### config.mk
export PLATFORM = ihp-sg13g2
export DESIGN_NAME = ltc_adc_emulator_flat
export DESIGN_NICKNAME = d
export VERILOG_FILES = /design/src/rtl/ltc_adc_if.sv /design/src/rtl/ltc_adc_emulator.sv /design/src/flat_wrapper.sv
export SDC_FILE = /design/constraint.sdc
export NUM_CORES = 1
export LEC_CHECK = 0
export BUFFER_PORTS_ARGS = -buffer_cell sg13g2_buf_4
export CAP_MARGIN = 40
export CORE_UTILIZATION = 35
export DETAILED_ROUTE_END_ITERATION = 10
export GPL_ROUTABILITY_DRIVEN = 0
export PLACE_DENSITY = 0.58
export SLEW_MARGIN = 20
export SYNTH_ARGS = -nofsm -noshare
export SYNTH_HDL_FRONTEND = slang
export SYNTH_SLANG_ARGS = --single-unit
### constraint.sdc
create_clock -name clk -period 1.4 [get_ports clk]
set_input_delay 0.07 -clock clk [delete_from_list [all_inputs] [get_ports clk]]
set_output_delay 0.07 -clock clk [all_outputs]
set_load 0.05 [all_outputs]
### src/rtl/ltc_adc_if.sv
// Bus between the LTC ADC emulator and whatever drives it: run/pattern controls
// in one direction, serial lanes, clocks and status in the other.
`timescale 1ns/1ps
interface ltc_adc_if #(
  parameter int N_CH     = 2,
  parameter int LANES    = 2,
  parameter int SAMPLE_W = 16
);
  logic                       enable;
  logic [1:0]                 mode;
  logic [15:0]                pattern;
  logic [N_CH*LANES-1:0]      lane_o;
  logic                       dco_o;
  logic                       fr_o;
  logic                       frame_start_o;
  logic [N_CH*SAMPLE_W-1:0]   sample_o;
  logic [31:0]                frame_cnt_o;
  logic                       busy_o;

  // master is the controlling side (receiver test harness), slave is the emulator
  modport master (
    output enable, mode, pattern,
    input  lane_o, dco_o, fr_o, frame_start_o, sample_o, frame_cnt_o, busy_o
  );

  modport slave (
    input  enable, mode, pattern,
    output lane_o, dco_o, fr_o, frame_start_o, sample_o, frame_cnt_o, busy_o
  );
endinterface

### src/rtl/ltc_adc_emulator.sv
// Multi-channel LTC-style serial ADC emulator: frame clock, bit clock and MSB-first
// data lanes interleaved across LANES, with fixed/ramp/alternating/PRBS words.
`timescale 1ns/1ps
module ltc_adc_emulator #(
  parameter int          N_CH      = 2,
  parameter int          LANES     = 2,
  parameter int          SAMPLE_W  = 16,
  parameter bit          DCO_INV   = 1'b0,
  parameter logic [15:0] LFSR_SEED = 16'hACE1
) (
  input  logic     clk,
  input  logic     rst_n,
  ltc_adc_if.slave bus
);

  localparam int BPF    = SAMPLE_W / LANES;
  localparam int SLOT_W = (BPF > 1) ? $clog2(BPF) : 1;

  typedef enum logic {IDLE, RUN} state_t;

  state_t                   state, state_next;
  logic [SLOT_W-1:0]        slot;
  logic                     load;
  logic                     last_slot;
  logic                     dco;
  logic                     fr;
  logic                     frame_start;
  logic [31:0]              frame_cnt;
  logic [SAMPLE_W-1:0]      ramp;
  logic [N_CH*SAMPLE_W-1:0] sample;
  logic [15:0]              lfsr      [N_CH];
  logic [15:0]              lfsr_next [N_CH];
  logic [SAMPLE_W-1:0]      word_next [N_CH];
  logic [SAMPLE_W-1:0]      shifted   [N_CH];

  function automatic logic [15:0] seed_of(input int c);
    logic [15:0] s;
    s = LFSR_SEED ^ 16'(c);
    if (s == 16'h0000) s = 16'h0001;
    return s;
  endfunction

  // Fibonacci form of x^16+x^14+x^13+x^11+1, shifting right
  function automatic logic [15:0] lfsr_step(input logic [15:0] v);
    logic fb;
    fb = v[0] ^ v[2] ^ v[3] ^ v[5];
    return {fb, v[15:1]};
  endfunction

  assign last_slot = (slot == SLOT_W'(BPF - 1));

  always_ff @(posedge clk or negedge rst_n) begin
    if (!rst_n) state <= IDLE;
    else        state <= state_next;
  end

  // A frame boundary (load) happens on leaving IDLE or on the last slot while still enabled
  always_comb begin
    state_next = state;
    load       = 1'b0;
    case (state)
      IDLE: begin
        if (bus.enable) begin
          state_next = RUN;
          load       = 1'b1;
        end
      end
      RUN: begin
        if (last_slot) begin
          if (bus.enable) load = 1'b1;
          else            state_next = IDLE;
        end
      end
      default: state_next = IDLE;
    endcase
  end

  always_comb begin
    for (int c = 0; c < N_CH; c++) begin
      word_next[c] = '0;
      lfsr_next[c] = lfsr_step(lfsr[c]);
      case (bus.mode)
        2'd0: word_next[c] = bus.pattern[SAMPLE_W-1:0];
        2'd1: word_next[c] = ramp + SAMPLE_W'(c);
        2'd2: word_next[c] = frame_cnt[0] ? ~bus.pattern[SAMPLE_W-1:0]
                                          :  bus.pattern[SAMPLE_W-1:0];
        default: word_next[c] = lfsr[c][SAMPLE_W-1:0];
      endcase
    end
  end

  always_ff @(posedge clk or negedge rst_n) begin
    if (!rst_n) begin
      slot        <= '0;
      dco         <= DCO_INV;
      fr          <= 1'b0;
      frame_start <= 1'b0;
      frame_cnt   <= 32'd0;
      ramp        <= '0;
      sample      <= '0;
      for (int c = 0; c < N_CH; c++) lfsr[c] <= seed_of(c);
    end else begin
      dco         <= ~dco;
      frame_start <= load;
      if (load) begin
        slot      <= '0;
        fr        <= ~fr;
        frame_cnt <= frame_cnt + 32'd1;
        for (int c = 0; c < N_CH; c++) sample[c*SAMPLE_W +: SAMPLE_W] <= word_next[c];
        if (bus.mode == 2'd1) ramp <= ramp + 1'b1;
        if (bus.mode == 2'd3) begin
          for (int c = 0; c < N_CH; c++) lfsr[c] <= lfsr_next[c];
        end
      end else if (state == RUN) begin
        slot <= last_slot ? '0 : slot + 1'b1;
      end
    end
  end

  // Shifting the word left by slot*LANES puts the current slot's bits at the top
  always_comb begin
    for (int c = 0; c < N_CH; c++) begin
      shifted[c] = sample[c*SAMPLE_W +: SAMPLE_W] << (32'(slot) * LANES);
    end
  end

  for (genvar c = 0; c < N_CH; c++) begin : g_ch
    for (genvar k = 0; k < LANES; k++) begin : g_lane
      assign bus.lane_o[c*LANES+k] = (state == RUN) & shifted[c][SAMPLE_W-1-k];
    end
  end

  assign bus.dco_o         = dco;
  assign bus.fr_o          = fr;
  assign bus.frame_start_o = frame_start;
  assign bus.sample_o      = sample;
  assign bus.frame_cnt_o   = frame_cnt;
  assign bus.busy_o        = (state == RUN);

endmodule

### src/flat_wrapper.sv
// flat-port wrapper written by rule: the top's interface ports become plain ports
module ltc_adc_emulator_flat 
#(
  parameter int          N_CH      = 2,
  parameter int          LANES     = 2,
  parameter int          SAMPLE_W  = 16,
  parameter bit          DCO_INV   = 1'b0,
  parameter logic [15:0] LFSR_SEED = 16'hACE1
)
  (clk, rst_n, bus_enable, bus_mode, bus_pattern, bus_lane_o, bus_dco_o, bus_fr_o, bus_frame_start_o, bus_sample_o, bus_frame_cnt_o, bus_busy_o);
  ltc_adc_if #(.N_CH(N_CH), .LANES(LANES), .SAMPLE_W(SAMPLE_W)) bus_i ();
  input  logic clk;
  input  logic rst_n;
  input wire logic [$bits(bus_i.enable)-1:0] bus_enable;
  input wire logic [$bits(bus_i.mode)-1:0] bus_mode;
  input wire logic [$bits(bus_i.pattern)-1:0] bus_pattern;
  output wire logic [$bits(bus_i.lane_o)-1:0] bus_lane_o;
  output wire logic [$bits(bus_i.dco_o)-1:0] bus_dco_o;
  output wire logic [$bits(bus_i.fr_o)-1:0] bus_fr_o;
  output wire logic [$bits(bus_i.frame_start_o)-1:0] bus_frame_start_o;
  output wire logic [$bits(bus_i.sample_o)-1:0] bus_sample_o;
  output wire logic [$bits(bus_i.frame_cnt_o)-1:0] bus_frame_cnt_o;
  output wire logic [$bits(bus_i.busy_o)-1:0] bus_busy_o;
  assign bus_i.enable = bus_enable;
  assign bus_i.mode = bus_mode;
  assign bus_i.pattern = bus_pattern;
  assign bus_lane_o = bus_i.lane_o;
  assign bus_dco_o = bus_i.dco_o;
  assign bus_fr_o = bus_i.fr_o;
  assign bus_frame_start_o = bus_i.frame_start_o;
  assign bus_sample_o = bus_i.sample_o;
  assign bus_frame_cnt_o = bus_i.frame_cnt_o;
  assign bus_busy_o = bus_i.busy_o;
  ltc_adc_emulator #(.N_CH(N_CH), .LANES(LANES), .SAMPLE_W(SAMPLE_W), .DCO_INV(DCO_INV), .LFSR_SEED(LFSR_SEED)) u_core (.clk(clk), .rst_n(rst_n), .bus(bus_i));
endmodule
==> results of run 1 <==
synthesized netlist by cell type, types with 2 or more instances:
master / n
a22oi_1: 9
nand2_1: 68
a21o_1: 9
a21oi_1: 12
nor3_2: 2
dfrbpq_1: 119
mux2_1: 24
nand2b_1: 18
or2_1: 4
o21ai_1: 82
and2_1: 4
mux4_1: 8
xor2_1: 25
nand4_1: 17
and4_1: 3
nor2b_1: 7
nor3_1: 4
nor2_1: 35
inv_1: 13
a221oi_1: 14
and3_1: 3
buf_1: 25
nand3_1: 16
nor4_2: 2
buf_4: 5
xnor2_1: 55
buf_2: 15
worst paths after layout:
path	startpoint	to	slack (ns)	depth (start not counted)
hold reg to reg	u_core.bus.dco_o	u_core.bus.dco_o	0.25	1
hold / removal	bus_pattern[6]	u_core.bus.sample_o[22]	0.02	3
setup reg to reg	u_core.bus.frame_cnt_o[11]	u_core.bus.frame_cnt_o[31]	0.10	5
min in group asynchronous	rst_n	u_core.ramp[5]	0.29	2
setup / recovery	u_core.slot[2]	bus_lane_o[2]	0.07	5
max in group asynchronous	rst_n	u_core.bus.frame_cnt_o[11]	0.59	4
metal layers:
metal	GRT usage, %	vias up	share of wire, %
Metal2	18.9	2295	54
Metal4	0.127	0	2.0
Metal1	-	2592	-
Metal5	0	-	0
Metal3	11.8	69	44
registers in the layout, indices dropped and copies added (netlist names):
signal,count
u_core.bus.frame_cnt_o,32
u_core.bus.sample_o,32
u_core.lfsr,32
u_core.ramp,16
u_core.slot,3
u_core.bus.busy_o,1
u_core.bus.dco_o,1
u_core.bus.fr_o,1
u_core.bus.frame_start_o,1
power by group through the flow:
stage / logic [mW] / registers, mW / clock network (mW)
after floorplan: 1.88 / 7.19 / 0
after global placement: 4.07 / 6.61 / 0
after detailed placement: 4.10 / 6.64 / 0
after CTS: 4.18 / 6.62 / 4.80
after global routing: 4.61 / 6.72 / 4.99
final: 4.31 / 6.61 / 4.76
cells by family after synthesis:
logic type / Yosys count / synth area share [%]
buffers and inverters: 59 / 4.37
muxes: 32 / 6.67
and+or+nand+nor: 186 / 14.5
AOI/OAI and AO/OA: 126 / 11.4
DFF: 119 / 52.6
xor gates and xnor gates: 80 / 10.5
critical path: stages, from the launching register on:
cell	delay [ns]
dfrbpq_2	0.20
buf_8	0.10
mux4_1	0.23
nand2b_1	0.07
a21oi_1	0.12
buf_4	0.17
layout make-up:
cell class                      count  area [µm²]
Timing Repair Buffer              196        2310
Sequential cell                   119        5850
Multi-Input combinational cell    424        4790
Clock inverter                      9        49.0
Clock buffer                       51        1520
Inverter                           13        72.6
Fill cell                        1787       16300
metrics by stage:
stage / setup slack (ns) / std cells / utilization, % / cell area (µm²) / hold slack [ns]
2_1_floorplan: 0.0101 / 602 / - / 11100 / 0.163
3_3_place_gp: 0.100 / 744 / 41.4 / 12800 / 0.239
3_5_place_dp: 0.0727 / 744 / 41.4 / 12800 / 0.246
4_1_cts: 0.00563 / 811 / 47.0 / 14500 / 0.00890
5_1_grt: 0.00193 / 812 / 47.2 / 14600 / 0.0196
6_report: 0.0672 / 812 / 47.2 / 14600 / 0.0152
what timing repair did:
action	CTS	global route
setup buffers	0	1
gates resized for setup	9	17
endpoints found under the hold margin	7	0
setup endpoints to repair	4	22
hold buffers	7	0
pin swaps	0	4
==> impl_metrics.yaml, run 1 <==
run_status:
  status: "finished, violations left"
  violations: "max-fanout violations"
finish:
  area_growth_pct: 31.5
  fin_nets: 824
  diodes: 0
  drive_gt1_share_pct: 22.8
  layout_commonest_cell: "dfrbpq_1"
  final_cell_mix: "dfrbpq_1, buf_4, o21ai_1"
die:
  ios: 93
  coreArea_mm2: 0.0309
  start_util_pct: 35.9
  fp.dieH_um: 213
  die_w_um: 213
  rows: 46
  die_area_mm2: 0.0454
  nWellTaps: 0
sta:
  rsz0062_at_grt: "false"
  finalSetupViolations: 0
  finalCritPeriodShare_pct: 95.2
  slew_violations: 0
  finalHoldViolations: 0
  max_freq_mhz: 750
  period_minus_slack_ns: 1.33
  relSlewSlack_pct: 89.1
  tns_ns: 0
  drv_fanout: 1
  tightest_slew_ns: 0.272
  clock_skew_ns: 0.00518
yosys:
  synth_nets: 623
  synth-seq-cells: 119
  avgSynthCellArea_um2: 18.4
  synth_area_leader_cell: "dfrbpq_1"
  synthCells: 602
  synth_cell_types: 31
  ys_seq_area_share_pct: 52.6
  synth_top_area_share_pct: 52.6
  ys.flop_type: "dfrbpq_1"
  netlist_area_mm2: 0.0111
  yosys_warnings: 1
  synth_area_leaders: "dfrbpq_1, xnor2_1, o21ai_1"
place:
  dp_hpwl_um: 19500
  port_buffers: 92
run:
  max_cap_viol_count: 0
detailed_routing:
  dr_total_vias: 4956
  wire_per_inst_um: 31.0
  drt_pass1_iterations: 4
  wl_metal2_um: 13700
  final_antenna_net_count: 0
  vias_per_cell: 6.10
  dr_wl_metal4_um: 496
  drt_iter0_markers: 239
  drc: 0
  route.metal3.wl_um: 11000
  wl_um: 25100
power_and_ir_drop:
  power_density_mw_per_mm2: 1080
  power_switching_mw: 4.42
  vdd_ir_drop_max_mv: 23.8
  finalPower_mw: 15.7
  swShare_pct: 28.2
  power_frac_seq_pct: 42.2
  p_leak_nw: 1130
  internal-power_mw: 11.3
  pwr-share-clk_pct: 30.4
  combPwrFrac_pct: 27.5
worst_setup_path:
  crit_path_end_kind: "output pin"
  crit_type: "flip-flop to output pin"
  cp_max_fo: 6
  startpoint_type: "flip-flop"
  required_ns: 1.33
  arrival_ns: 1.26
global_route:
  grt_pass1_vias: 5226
  grt_pass1_wl_um: 38400
  grt_overflow: 0
  grtUsageTotal_pct: 7.53
  antenna_found_initial: 0
  grt_max_degree: 17
clocking:
  clk_latency_ns: 0.37
  clk_pin_slew_worst_paths_ns: 0.02
  h-tree-depth: 5
  cts_buffers: 49
  cts_root_buffer: "buf_8"
  cts_tree: "built"
  clockBufferDepth: 3
  cts.sinks: 119
worst_hold_path:
  hold_class: "input port to flip-flop"
No activity file was read; power rests on OpenSTA's default activity.
==> run 2: changes to the inputs <==
--- a/config.mk
+++ b/config.mk
@@ -11,6 +11,7 @@
 export DETAILED_ROUTE_END_ITERATION = 10
 export GPL_ROUTABILITY_DRIVEN = 0
 export PLACE_DENSITY = 0.58
+export RECOVER_POWER = 25
 export SLEW_MARGIN = 20
 export SYNTH_ARGS = -nofsm -noshare
 export SYNTH_HDL_FRONTEND = slang
==> run 2 against run 1 <==
- the flow still finishes with violations (max-fanout violations)
- global-route usage stayed put
- critical path depth unchanged
- routed wire length down 0.20%
- critical endpoint unchanged
- largest cell class unchanged
==> impl_metrics.yaml, run 2 (same netlist as run 1, synthesis figures left out) <==
run_status:
  status: "finished, violations left"
  violations: "max-fanout violations"
sta:
  rsz0062_at_grt: "false"
  relSlewSlack_pct: 88.1
  finalCritPeriodShare_pct: 94.7
  period_minus_slack_ns: 1.33
  slew_violations: 0
  drv_fanout: 1
  max_freq_mhz: 754
  finalSetupViolations: 0
  hold_ws_ns: 0.0155
  finalHoldViolations: 0
  tightest_slew_ns: 0.297
  tns_ns: 0
  fin_ws_ns: 0.0740
  clock_skew_ns: 0.00525
finish:
  fin_nets: 824
  diodes: 0
  stdcell_area_mm2: 0.0146
  drive_gt1_share_pct: 22.4
  area_growth_pct: 31.4
  layout_commonest_cell: "dfrbpq_1"
  final_cell_mix: "dfrbpq_1, buf_4, o21ai_1"
clocking:
  h-tree-depth: 5
  cts_tree: "built"
  clk_pin_slew_worst_paths_ns: 0.02
  clockBufferDepth: 3
  cts_buffers: 49
  clk_latency_ns: 0.37
  cts_root_buffer: "buf_8"
  cts.sinks: 119
worst_setup_path:
  required_ns: 1.33
  cp_slowest_cell: "mux4_1"
  cp_max_fo: 6
  path_delay_family: "buffers and inverters"
  crit_path_end_kind: "output pin"
  crit_buf_inv: 2
  cpPeakStageDelay_ns: 0.23
  arrival_ns: 1.26
  worstPathCellList: "buf_8, mux4_1, nand2b_1, a21oi_1, buf_4"
  crit_type: "flip-flop to output pin"
  startpoint_type: "flip-flop"
global_route:
  grt_pass1_wl_um: 38400
  grt_pass1_vias: 5226
  antenna_found_initial: 0
  grt_max_degree: 17
  grtUsageTotal_pct: 7.53
  grt_overflow: 0
place:
  post-place-ws_ns: 0.0727
  placed_area_mm2: 0.0128
  dp_hpwl_um: 19500
  port_buffers: 92
detailed_routing:
  dr_total_vias: 4965
  vias_per_cell: 6.11
  final_antenna_net_count: 0
  drt_iter0_markers: 235
  dr_wl_metal4_um: 542
  wl_metal2_um: 13600
  wire_per_inst_um: 30.9
  drt_pass1_iterations: 4
  wl_um: 25100
  drc: 0
  route.metal3.wl_um: 10900
die:
  nWellTaps: 0
  coreArea_mm2: 0.0309
  rows: 46
  fp.dieH_um: 213
  die_area_mm2: 0.0454
  start_util_pct: 35.9
  ios: 93
  die_w_um: 213
run:
  max_cap_viol_count: 0
power_and_ir_drop:
  power_density_mw_per_mm2: 1080
  vdd_ir_drop_max_mv: 23.7
  p_leak_nw: 1130
worst_hold_path:
  hold_class: "input port to flip-flop"
run 2: area by class of cell:
cell class,instances,area (µm²)
clock buffer,51,1520
timing repair buffer,196,2300
clock inverter,9,49.0
multi-input combinational,424,4790
inverter,13,72.6
fill,1789,16300
sequential,119,5850
run 2: worst reg2reg max path, stage delays in order (launching register included):
cell and delay [ns]:
dfrbpq_2 0.21, and4_1 0.18, nand4_1 0.25, nor3_2 0.24
nand4_1 0.19, xnor2_1 0.12
run 2: layer usage:
layer,GRT usage [%],up-vias,part of all wire [%]
Metal1,-,2592,-
Metal2,18.9,2293,54
Metal3,11.8,80,44
Metal4,0.127,0,2.2
Metal5,0,-,0
run 2: power breakdown:
part	switching, mW	internal [mW]	total [mW]
clock network	1.35	3.41	4.77
registers	0.655	5.95	6.61
logic	2.41	1.89	4.30
total	4.42	11.3	15.7
run 2: what timing repair did:
action / CTS / global route
resized for setup: 9 / 17
hold buffers: 7 / 0
pin swaps: 0 / 4
endpoints found under the hold margin: 7 / 0
setup endpoints to repair: 4 / 22
gates cloned: 0 / 0
setup buffers: 0 / 1
run 2: final timing paths:
kind | cells after the start | endpoint | from | slack, ns
worst max register to register | 5 | u_core.bus.frame_cnt_o[31] | u_core.bus.frame_cnt_o[11] | 0.10
worst min-delay path | 3 | u_core.bus.sample_o[22] | bus_pattern[6] | 0.02
worst max-delay path | 5 | bus_lane_o[2] | u_core.slot[2] | 0.07
worst min register to register | 1 | u_core.bus.dco_o | u_core.bus.dco_o | 0.25
min in group asynchronous | 2 | u_core.ramp[5] | rst_n | 0.38
max in group asynchronous | 4 | u_core.lfsr[10] | rst_n | 0.45
run 2: through the flow:
step / utilization (%) / cells / power [mW]
finish: 47.2 / 812 / 15.7
global route: 47.2 / 812 / 16.3
CTS: 47.0 / 811 / 15.6
detailed placement: 41.4 / 744 / 10.7
global placement: 41.4 / 744 / 10.7
floorplan: - / 602 / 9.08
==> run 3: changes to the inputs <==
--- a/config.mk
+++ b/config.mk
@@ -7,6 +7,7 @@
 export LEC_CHECK = 0
 export BUFFER_PORTS_ARGS = -buffer_cell sg13g2_buf_4
 export CAP_MARGIN = 40
+export CORE_ASPECT_RATIO = 1.25
 export CORE_UTILIZATION = 35
 export DETAILED_ROUTE_END_ITERATION = 10
 export GPL_ROUTABILITY_DRIVEN = 0
==> constraint.sdc (replaced) <==
create_clock -name clk -period 1.4 [get_ports clk]
set_input_delay 0.14 -clock clk [delete_from_list [all_inputs] [get_ports clk]]
set_output_delay 0.14 -clock clk [all_outputs]
set_load 0.05 [all_outputs]
==> run 3 against run 2 <==
- the flow still finishes with violations (max-fanout violations)
- largest power group unchanged
- global-route usage about the same
- count of clock-buffer cells in the layout increased by 1
- non-clock buffer count increased by 3
- final area increased by 0.24%
- maximum frequency decreased by 3.7%
- hold slack improved by 0.044 ns
- first-iteration DRC count increased by 51%
- setup slack got worse by 0.052 ns
- critical path depth increased by 1
==> impl_metrics.yaml, run 3 (same netlist as run 1, synthesis figures left out) <==
global_route:
  grt_pass1_vias: 5205
  antenna_found_initial: 0
  grtUsageTotal_pct: 7.54
  grt_pass1_wl_um: 38000
  grt_max_degree: 17
  grt_overflow: 0
worst_setup_path:
  crit_type: "flip-flop to output pin"
  regToRegStartpoint: "u_core.slot[1]"
  rr_worst_depth: 8
  reg2reg_setup_slack_ns: 0.08
  cp_max_fo: 8
  arrival_ns: 1.24
  required_ns: 1.26
  timing.rr.end: "u_core.bus.sample_o[31]"
  crit_path_end_kind: "output pin"
  startpoint_type: "flip-flop"
  cp-startpoint: "u_core.slot[2]"
clocking:
  cts_buffers: 49
  cts_root_buffer: "buf_8"
  h-tree-depth: 5
  cts.sinks: 119
  clk_latency_ns: 0.38
  clk_pin_slew_worst_paths_ns: 0.02
  clockBufferDepth: 3
  cts_tree: "built"
place:
  placed_area_mm2: 0.0128
  dp_hpwl_um: 19900
  placed_cells: 747
  post-place-ws_ns: 0.0326
  port_buffers: 92
die:
  start_util_pct: 35.5
  rows: 52
  nWellTaps: 0
  die_area_mm2: 0.0455
  fp.dieH_um: 234
  ios: 93
  die_w_um: 194
  coreArea_mm2: 0.0312
sta:
  drv_fanout: 1
  max_freq_mhz: 726
  relSlewSlack_pct: 87.9
  hold_ws_ns: 0.0590
  clock_skew_ns: 0.0156
  slew_violations: 0
  period_minus_slack_ns: 1.38
  finalHoldViolations: 0
  rsz0062_at_grt: "true"
  tightest_slew_ns: 0.302
  finalCritPeriodShare_pct: 98.4
  finalSetupViolations: 0
  tns_ns: 0
  fin_ws_ns: 0.0225
detailed_routing:
  wl_um: 25500
  drt_iter0_markers: 356
  drc: 0
  final_antenna_net_count: 0
  drt_pass1_iterations: 4
  vias_per_cell: 6.28
  dr_total_vias: 5121
  wire_per_inst_um: 31.2
power_and_ir_drop:
  p_leak_nw: 1150
  swShare_pct: 28.5
  combPwrFrac_pct: 27.6
  power_density_mw_per_mm2: 1080
  power_frac_seq_pct: 42.1
  finalPower_mw: 15.8
  pwr-share-clk_pct: 30.3
  power_switching_mw: 4.52
  internal-power_mw: 11.3
  vdd_ir_drop_max_mv: 9.64
run_status:
  status: "finished, violations left"
  violations: "max-fanout violations"
finish:
  final_cell_mix: "dfrbpq_1, buf_4, buf_1"
  drive_gt1_share_pct: 22.9
  fin_nets: 827
  layout_commonest_cell: "dfrbpq_1"
  final_util_pct: 46.8
  finalNonFillerCells: 816
  area_growth_pct: 31.8
  diodes: 0
  stdcell_area_mm2: 0.0146
worst_hold_path:
  hold_path_end: "u_core.bus.sample_o[11]"
  min_delay_path_depth: 3
  min_from: "bus_pattern[11]"
  hold_class: "input port to flip-flop"
run:
  max_cap_viol_count: 0
[run 3: per-layer routing]
metal	wire length, µm	vias up	track usage (%)	part of all wire [%]
Metal3	11200	118	11.8	44
Metal5	0	-	0	0
Metal1	-	2615	-	-
Metal4	686	0	0.162	2.7
Metal2	13600	2388	18.8	53
[run 3: worst max-delay path by stage]
stage	end	slack (ns)	depth (start not counted)
2_1_floorplan	u_core.bus.frame_cnt_o[26]	0.01	6
3_3_place_gp	u_core.bus.frame_cnt_o[31]	0.07	6
3_5_place_dp	u_core.bus.sample_o[28]	0.03	8
4_1_cts	bus_lane_o[3]	0.005	6
5_1_grt	bus_lane_o[0]	-0.08	6
6_report	bus_lane_o[0]	0.02	6
[run 3: power groups by stage]
stage / Combinational (mW) / Clock (mW) / Sequential [mW]
6_report: 4.37 / 4.80 / 6.67
5_1_grt: 4.66 / 5.01 / 6.78
4_1_cts: 4.37 / 4.82 / 6.69
3_5_place_dp: 4.07 / 0 / 6.71
3_3_place_gp: 4.03 / 0 / 6.70
2_1_floorplan: 1.88 / 0 / 7.19
[run 3: area by class of cell]
class / count / area [µm²]
clock buffer: 52 / 1530
clock inverter: 9 / 49.0
timing repair buffer: 199 / 2300
multi-input combinational: 424 / 4820
inverter: 13 / 70.8
fill: 1807 / 16600
sequential: 119 / 5850
[run 3: what timing repair did]
item,4_1_cts,5_1_grt
setup endpoints to repair,4,52
endpoints found under the hold margin,3,0
pin swaps,2,8
hold buffers,3,0
setup buffers,0,5
gates resized for setup,21,13
[run 3: critical path: stages (launching register included)]
cell and delay, ns:
dfrbpq_2 0.20, buf_8 0.09, buf_16 0.08, mux4_1 0.22, nand2_2 0.07, a21oi_2 0.10, buf_8 0.12
